File: src/rtl/mem_ctrl_pkg.sv
// Shared types and constants for the memory-side responder of the MESI
// snooping system. Imported by mem_ctrl and mem_resp_fifo.
//   bus_msg_t    : snooped bus message {valid, cmd, source, addr}
//   xbar_msg_t   : crossbar message {valid, dest, addr, data, writeback}
//   dir_entry_t  : per-line directory state {owned, owner, sharers, wb_pend}
//   resp_entry_t : pending response {dest, addr, age}
package mem_ctrl_pkg;

    localparam int NUM_CPUS = 4;
    localparam int XLEN     = 6;
    localparam int DLEN     = 8;
    localparam int CPU_W    = $clog2(NUM_CPUS);

    localparam int MEM_LATENCY = 4;
    localparam int RESP_DEPTH  = 4;

    // Age field is sized for the largest latency the block is meant to be
    // configured with; MEM_LATENCY must not exceed MAX_LATENCY.
    localparam int MAX_LATENCY = 15;
    localparam int AGE_W       = $clog2(MAX_LATENCY + 1);

    typedef enum logic [1:0] {
        BUS_IDLE = 2'd0,
        BUS_GETS = 2'd1,
        BUS_GETM = 2'd2,
        BUS_PUTM = 2'd3
    } bus_cmd_t;

    typedef struct packed {
        logic             valid;
        bus_cmd_t         cmd;
        logic [CPU_W-1:0] source;
        logic [XLEN-1:0]  addr;
    } bus_msg_t;

    typedef struct packed {
        logic             valid;
        logic [CPU_W-1:0] dest;
        logic [XLEN-1:0]  addr;
        logic [DLEN-1:0]  data;
        logic             writeback;
    } xbar_msg_t;

    typedef struct packed {
        logic                owned;
        logic [CPU_W-1:0]    owner;
        logic [NUM_CPUS-1:0] sharers;
        logic                wb_pend;
    } dir_entry_t;

    typedef struct packed {
        logic [CPU_W-1:0] dest;
        logic [XLEN-1:0]  addr;
        logic [AGE_W-1:0] age;
    } resp_entry_t;

    // One-hot sharer mask for a CPU index.
    function automatic logic [NUM_CPUS-1:0] cpu_bit(input logic [CPU_W-1:0] cpu);
        logic [NUM_CPUS-1:0] mask;
        mask      = '0;
        mask[cpu] = 1'b1;
        return mask;
    endfunction

endpackage

File: src/rtl/mem_resp_fifo.sv
// In-order pending-response queue with a per-entry age counter.
//   clk, rst      : clock, asynchronous active-high reset
//   push          : enqueue {push_dest, push_addr}
//   pop           : remove head (only honoured while head_eligible)
//   head_ok       : external eligibility (head line has no writeback pending)
//   full, empty   : occupancy flags
//   head_eligible : head has aged MEM_LATENCY cycles and head_ok is set
//   head          : current head entry
module mem_resp_fifo
    import mem_ctrl_pkg::*;
#(
    parameter int DEPTH   = RESP_DEPTH,
    parameter int LATENCY = MEM_LATENCY
) (
    input  logic             clk,
    input  logic             rst,
    input  logic             push,
    input  logic [CPU_W-1:0] push_dest,
    input  logic [XLEN-1:0]  push_addr,
    input  logic             pop,
    input  logic             head_ok,
    output logic             full,
    output logic             empty,
    output logic             head_eligible,
    output resp_entry_t      head
);

    localparam int PTR_W = $clog2(DEPTH);
    localparam int CNT_W = PTR_W + 1;
    localparam logic [AGE_W-1:0] AGE_MAX = AGE_W'(LATENCY);

    resp_entry_t      entry_reg [DEPTH];
    logic [PTR_W-1:0] wr_ptr_reg;
    logic [PTR_W-1:0] rd_ptr_reg;
    logic [CNT_W-1:0] count_reg;
    logic             do_push;
    logic             do_pop;

    assign full          = (count_reg == CNT_W'(DEPTH));
    assign empty         = (count_reg == '0);
    assign head          = entry_reg[rd_ptr_reg];
    assign head_eligible = !empty && (head.age == AGE_MAX) && head_ok;
    assign do_pop        = pop && head_eligible;
    // A slot freed by a simultaneous pop may be refilled the same cycle.
    assign do_push       = push && (!full || do_pop);

    always_ff @(posedge clk or posedge rst) begin
        if (rst) begin
            for (int i = 0; i < DEPTH; i++) begin
                entry_reg[i] <= '0;
            end
            wr_ptr_reg <= '0;
            rd_ptr_reg <= '0;
            count_reg  <= '0;
        end else begin
            for (int i = 0; i < DEPTH; i++) begin
                if (entry_reg[i].age != AGE_MAX) begin
                    entry_reg[i].age <= entry_reg[i].age + AGE_W'(1);
                end
            end
            // The accept cycle itself counts as age 0, so the stored value
            // starts at 1; that makes the response issue exactly LATENCY
            // cycles after the bus accept.
            if (do_push) begin
                entry_reg[wr_ptr_reg] <= '{dest: push_dest, addr: push_addr, age: AGE_W'(1)};
                wr_ptr_reg            <= wr_ptr_reg + PTR_W'(1);
            end
            if (do_pop) begin
                rd_ptr_reg <= rd_ptr_reg + PTR_W'(1);
            end
            count_reg <= count_reg + CNT_W'(do_push) - CNT_W'(do_pop);
        end
    end

endmodule

File: src/rtl/mem_ctrl.sv
// Memory-side responder on the MESI snooping bus. Snoops granted bus
// messages, keeps a per-line directory (owner / sharers / writeback pending),
// answers requests that no cache can satisfy and absorbs dirty writebacks.
//   clk, rst   : clock, asynchronous active-high reset
//   bus_in     : snooped bus message, consumed when valid && bus_ready
//   bus_ready  : low while the response queue is full
//   wb_in      : crossbar message to memory; only writebacks are acted on
//   resp_out   : data response towards a CPU (writeback always 0)
//   resp_ready : crossbar accepts resp_out this cycle
module mem_ctrl
    import mem_ctrl_pkg::*;
#(
    parameter int MEM_LATENCY = mem_ctrl_pkg::MEM_LATENCY,
    parameter int RESP_DEPTH  = mem_ctrl_pkg::RESP_DEPTH
) (
    input  logic      clk,
    input  logic      rst,
    input  bus_msg_t  bus_in,
    output logic      bus_ready,
    input  xbar_msg_t wb_in,
    output xbar_msg_t resp_out,
    input  logic      resp_ready
);

    localparam int MEM_WORDS = 2 ** XLEN;

    logic [DLEN-1:0] mem_reg [MEM_WORDS];
    dir_entry_t      dir_reg [MEM_WORDS];

    dir_entry_t  dir_cur;
    dir_entry_t  dir_next;
    logic        need_resp;
    logic        wb_set;
    logic        accept;
    logic        wb_hit;
    logic        fifo_full;
    logic        fifo_empty;
    logic        head_eligible;
    resp_entry_t head;
    logic        unused_bits;

    assign accept  = bus_in.valid && bus_ready && (bus_in.cmd != BUS_IDLE);
    assign wb_hit  = wb_in.valid && wb_in.writeback;
    assign dir_cur = dir_reg[bus_in.addr];
    assign bus_ready = !fifo_full;
    assign unused_bits = ^{wb_in.dest, head.age, fifo_empty};

    // Directory decode for the snooped message.
    always_comb begin
        dir_next  = dir_cur;
        need_resp = 1'b0;
        wb_set    = 1'b0;
        case (bus_in.cmd)
            BUS_GETS: begin
                if (!dir_cur.owned) begin
                    need_resp = 1'b1;
                    if (dir_cur.sharers == '0) begin
                        dir_next.owned = 1'b1;
                        dir_next.owner = bus_in.source;
                    end
                    dir_next.sharers = dir_cur.sharers | cpu_bit(bus_in.source);
                end else begin
                    // Owner supplies the data and sends memory a copy.
                    dir_next.owned   = 1'b0;
                    wb_set           = 1'b1;
                    dir_next.sharers = dir_cur.sharers | cpu_bit(bus_in.source)
                                       | cpu_bit(dir_cur.owner);
                end
            end
            BUS_GETM: begin
                need_resp        = !dir_cur.owned;
                dir_next.owned   = 1'b1;
                dir_next.owner   = bus_in.source;
                dir_next.sharers = cpu_bit(bus_in.source);
            end
            BUS_PUTM: begin
                // Stale or raced PutMs leave the directory untouched.
                if (dir_cur.owned && (dir_cur.owner == bus_in.source)) begin
                    dir_next.owned   = 1'b0;
                    dir_next.sharers = dir_cur.sharers & ~cpu_bit(bus_in.source);
                    wb_set           = 1'b1;
                end
            end
            default: ;
        endcase
        // A same-line writeback clears wb_pend unless this message sets it again.
        if (wb_set) begin
            dir_next.wb_pend = 1'b1;
        end else if (wb_hit && (wb_in.addr == bus_in.addr)) begin
            dir_next.wb_pend = 1'b0;
        end
    end

    always_ff @(posedge clk or posedge rst) begin
        if (rst) begin
            for (int i = 0; i < MEM_WORDS; i++) begin
                mem_reg[i] <= DLEN'(i);
                dir_reg[i] <= '0;
            end
        end else begin
            if (wb_hit) begin
                mem_reg[wb_in.addr]         <= wb_in.data;
                dir_reg[wb_in.addr].wb_pend <= 1'b0;
            end
            // Issued after the writeback clear so a same-line update wins.
            if (accept) begin
                dir_reg[bus_in.addr] <= dir_next;
            end
        end
    end

    mem_resp_fifo #(
        .DEPTH   (RESP_DEPTH),
        .LATENCY (MEM_LATENCY)
    ) u_resp_fifo (
        .clk           (clk),
        .rst           (rst),
        .push          (accept && need_resp),
        .push_dest     (bus_in.source),
        .push_addr     (bus_in.addr),
        .pop           (resp_ready),
        .head_ok       (!dir_reg[head.addr].wb_pend),
        .full          (fifo_full),
        .empty         (fifo_empty),
        .head_eligible (head_eligible),
        .head          (head)
    );

    // Response data is read at issue time; a writeback to the same line in
    // that cycle is forwarded so the response never carries stale data.
    always_comb begin
        resp_out = '0;
        if (head_eligible) begin
            resp_out.valid = 1'b1;
            resp_out.dest  = head.dest;
            resp_out.addr  = head.addr;
            resp_out.data  = (wb_hit && (wb_in.addr == head.addr)) ? wb_in.data
                                                                   : mem_reg[head.addr];
        end
    end

endmodule

File: config.mk
export PLATFORM = ihp-sg13g2
export DESIGN_NAME = mem_ctrl
export DESIGN_NICKNAME = d
export VERILOG_FILES = /design/src/rtl/mem_ctrl_pkg.sv /design/src/rtl/mem_resp_fifo.sv /design/src/rtl/mem_ctrl.sv
export SDC_FILE = /design/constraint.sdc
export NUM_CORES = 2
export LEC_CHECK = 0
export BUFFER_PORTS_ARGS = -buffer_cell sg13g2_buf_2
export CAP_MARGIN = 5
export CORE_MARGIN = 20
export CORE_UTILIZATION = 60
export CTS_CLUSTER_DIAMETER = 50
export DETAILED_ROUTE_END_ITERATION = 10
export PLACE_DENSITY = 0.8
export SYNTH_ARGS = -nofsm -noshare
export SYNTH_HDL_FRONTEND = slang
export SYNTH_SLANG_ARGS = --single-unit
File: constraint.sdc
create_clock -name clk -period 23.6 [get_ports clk]
set_clock_uncertainty 0.1 [all_clocks]
set_input_delay 0 -clock clk [delete_from_list [all_inputs] [get_ports clk]]
set_output_delay 0 -clock clk [all_outputs]
set_load 0.02 [all_outputs]
==> metrics.md <==
| Metric | Value |
|---|---|
| Status | `complete, but fails checks` |
| Failing checks | `fanout limit` |
| CP arrival | `approximately 4800 ps` |
| Top Ports | `51` |
| Post-synth cell types | `38` |
| Commonest non-fill, non-tap cell in the layout | `dfrbpq_1` |
| Critical Path RT | `23500 ps` |
| Final hold vios | `0` |
| Setup TNS | `0 ps` |
| CP Capture Type | `output pin` |
| Yosys warns | `1` |
| Tap cells | `0` |
| Max Buffers Root-to-Sink | `4` |
| Fmax | `just over 200 MHz` |
| Initial DRC Count | `approximately 3.3k` |
| Total global-route track usage | `13.6%` |
| Hpwl dp | `around 150000 um` |
| Final antenna-violating net count | `0` |
| Largest net degree at the start of global routing | `17` |
| Cell Chain, Critical Path | `mux4_1, buf_1, buf_1, buf_1, buf_1, buf_1, buf_1, mux4_1, mux4_1, nor2_1, a21oi_1, a22oi_1, a21oi_1, buf_2` |
| Slew margin rel. | `between 60% and 70%` |
| Total gr overflow | `0` |
| Final worst slack | `about 19000 ps` |
| CTS tree | `built` |
| Vias in the first global route | `~39k` |
| Most frequent cells in the layout | `dfrbpq_1 (1079), nand2_1 (833), o21ai_1 (764)` |
| Vias per cell | `between 7 and 8` |
| Drt pass-1 iters | `5` |
| Critical path's most frequent cell | `buf_1` |
| Clock transition at the registers of the reported paths | `20 ps` |
| Post-Syn Instances | `4608` |
| Clk root buf | `buf_16` |
| Slew Viols, Final | `0` |
| Row count | `between 100 and 150` |
| H-tree depth | `5` |
| Max Cap Viol | `0` |
| Final core utilization | `about two thirds` |
| Number of antenna diodes | `0` |
| Power per cell area | `a little under 60 nW/um^2` |
| Initial cell density of the core | `roughly three fifths` |
| DRC viols | `0` |
| Via count | `about 40k` |
| Slew @ Worst Pin | `approximately 910 ps` |
| Final period utilization | `between 20% and 30%` |
| Setup violations, final | `0` |
| Setup Crit Path Kind | `flip-flop to output pin` |
| Largest stage delay, worst path | `around 500 ps` |
| DP Worst Slack | `19030 ps` |
| Register area share after synthesis | `a little under three fifths` |
| DIE AREA | `192000 um^2` |
| Layout cell share with drive strength beyond 1 | `under 10%` |
| P_leak | `between 4000 and 5000 nW` |
| Slowest CP cell | `mux4_1` |
| Synthesis-stage register bit count | `approximately 1.1k` |
| Worst-path maximum fanout | `8` |
| PnR Total Power | `slightly above 0.006 W` |
| Die Span Y | `around 440 um` |
| Primary FF master, synth | `dfrbpq_1` |
| Synth Cell Area | `95000 um^2` |
| First-pass GRT wire length | `between 300000 and 400000 um` |
| CORE AREA | `~160000 um^2` |
| Maximum VDD drop | `between 1 and 1.5 mV` |
| Final worst path period need | `between 4000 and 5000 ps` |
| TritonCTS Sinks | `around 1.1k` |
| Syn_nets | `4640` |
| Num CTS Buffers | `approximately 200` |
| IO Port Bufs | `47` |
| Synthesized area per cell | `slightly above 20 um^2` |
| Syn-to-layout area delta | `10.5%` |
| Min-delay worst type | `input port to flip-flop` |
| # nets final | `5065` |
| Number of setup buffers added after CTS | `0` |
| RSZ-0062 raised after global routing | `false` |
| Crit path launch type | `flip-flop` |
| Drt total wl | `206000 um` |
| Antenna violations before repair | `3` |
| Max-fanout violation count | `1` |
| Routability congestion estimate | `slightly above 0.5` |
| Worst-Skew Late Latency | `roughly 410 ps` |
| Avg WL per Cell | `40.4 um` |
| Die width | `438 um` |
[where the power goes]
part	switching, W	total [W]	internal [W]
sequential	0.0000791	0.00283	0.00275
clock	0.000608	0.00193	0.00132
combinational	0.000630	0.00141	0.000775
[critical path, delay by kind of cell, from the launching register on]
| kind | cells | cell delay (ps) |
|---|---|---|
| flops | 1 | 380 |
| buf+inv | 7 | 2440 |
| compound gates | 3 | 310 |
| simple gates | 1 | 110 |
| mux | 3 | 1140 |
[stage by stage]
stage          std cells  area (um^2)  hold slack (ps)
2_1_floorplan       4608        95000             84.9
3_3_place_gp        4807        94600             78.0
3_5_place_dp        4807        94600             78.3
4_1_cts             5093       105000             3.46
5_1_grt             5093       105000             39.0
6_report            5093       105000             87.5
[cell families (layout without fill, tap and decap cells)]
group | Yosys count | count (layout) | share of synthesized area, %
AO/OA/AOI/OAI | 987 | 987 | 9.93
multiplexers | 646 | 646 | 17.0
AND/OR/NAND/NOR | 1223 | 1223 | 10.1
other | 1 | 1 | 0.00764
flip-flops | 1079 | 1079 | 55.7
XOR/XNOR | 32 | 32 | 0.489
buffers and inverters | 640 | 1125 | 6.77
[final timing paths]
check	start	endpoint	slack (ps)	cells after the start
hold / removal	wb_in[13]	mem_reg[202]	90	5
setup reg to reg	dir_reg[301]	dir_reg[291]	19960	14
setup / recovery	u_resp_fifo.rd_ptr_reg[0]	resp_out[6]	18700	14
min in group asynchronous	rst	mem_reg[440]	220	3
hold reg to reg	dir_reg[375]	dir_reg[375]	180	2
max in group asynchronous	rst	mem_reg[38]	20920	12
[synthesized netlist by cell type (62+ instances only)]
| cell | count | share of area (%) |
|---|---|---|
| a22oi_1 | 98 | 1.1 |
| mux2_1 | 422 | 8.1 |
| inv_1 | 92 | 0.53 |
| buf_4 | 70 | 1.1 |
| buf_2 | 68 | 0.65 |
| nor2_1 | 94 | 0.72 |
| mux4_1 | 224 | 9.0 |
| dfrbpq_1 | 1079 | 56 |
| nand3_1 | 104 | 0.99 |
| nand2_1 | 833 | 6.4 |
| a21oi_1 | 62 | 0.59 |
| o21ai_1 | 764 | 7.3 |
| buf_1 | 348 | 2.7 |
[per-layer routing]
metal	global-route usage [%]	routed length, um	vias to the layer above
Metal5	0.106	798	-
Metal4	0.971	15200	65
Metal3	20.9	88600	1916
Metal2	33.7	101000	19300
Metal1	-	-	18100
[layout make-up]
type / instances / area [um^2]
Timing Repair Buffer: 773 / 5960
Clock inverter: 42 / 274
Inverter: 95 / 526
Clock buffer: 215 / 9670
Fill cell: 6425 / 51300
Tie cell: 1 / 7.26
Multi-Input combinational cell: 2888 / 35700
Sequential cell: 1079 / 52900
[what timing repair did]
item                      in CTS  in global routing
hold buffers                  29                  0
hold endpoints to repair     162                  0
gates resized for setup        0                  0
Power figures use the tool's default switching activity.
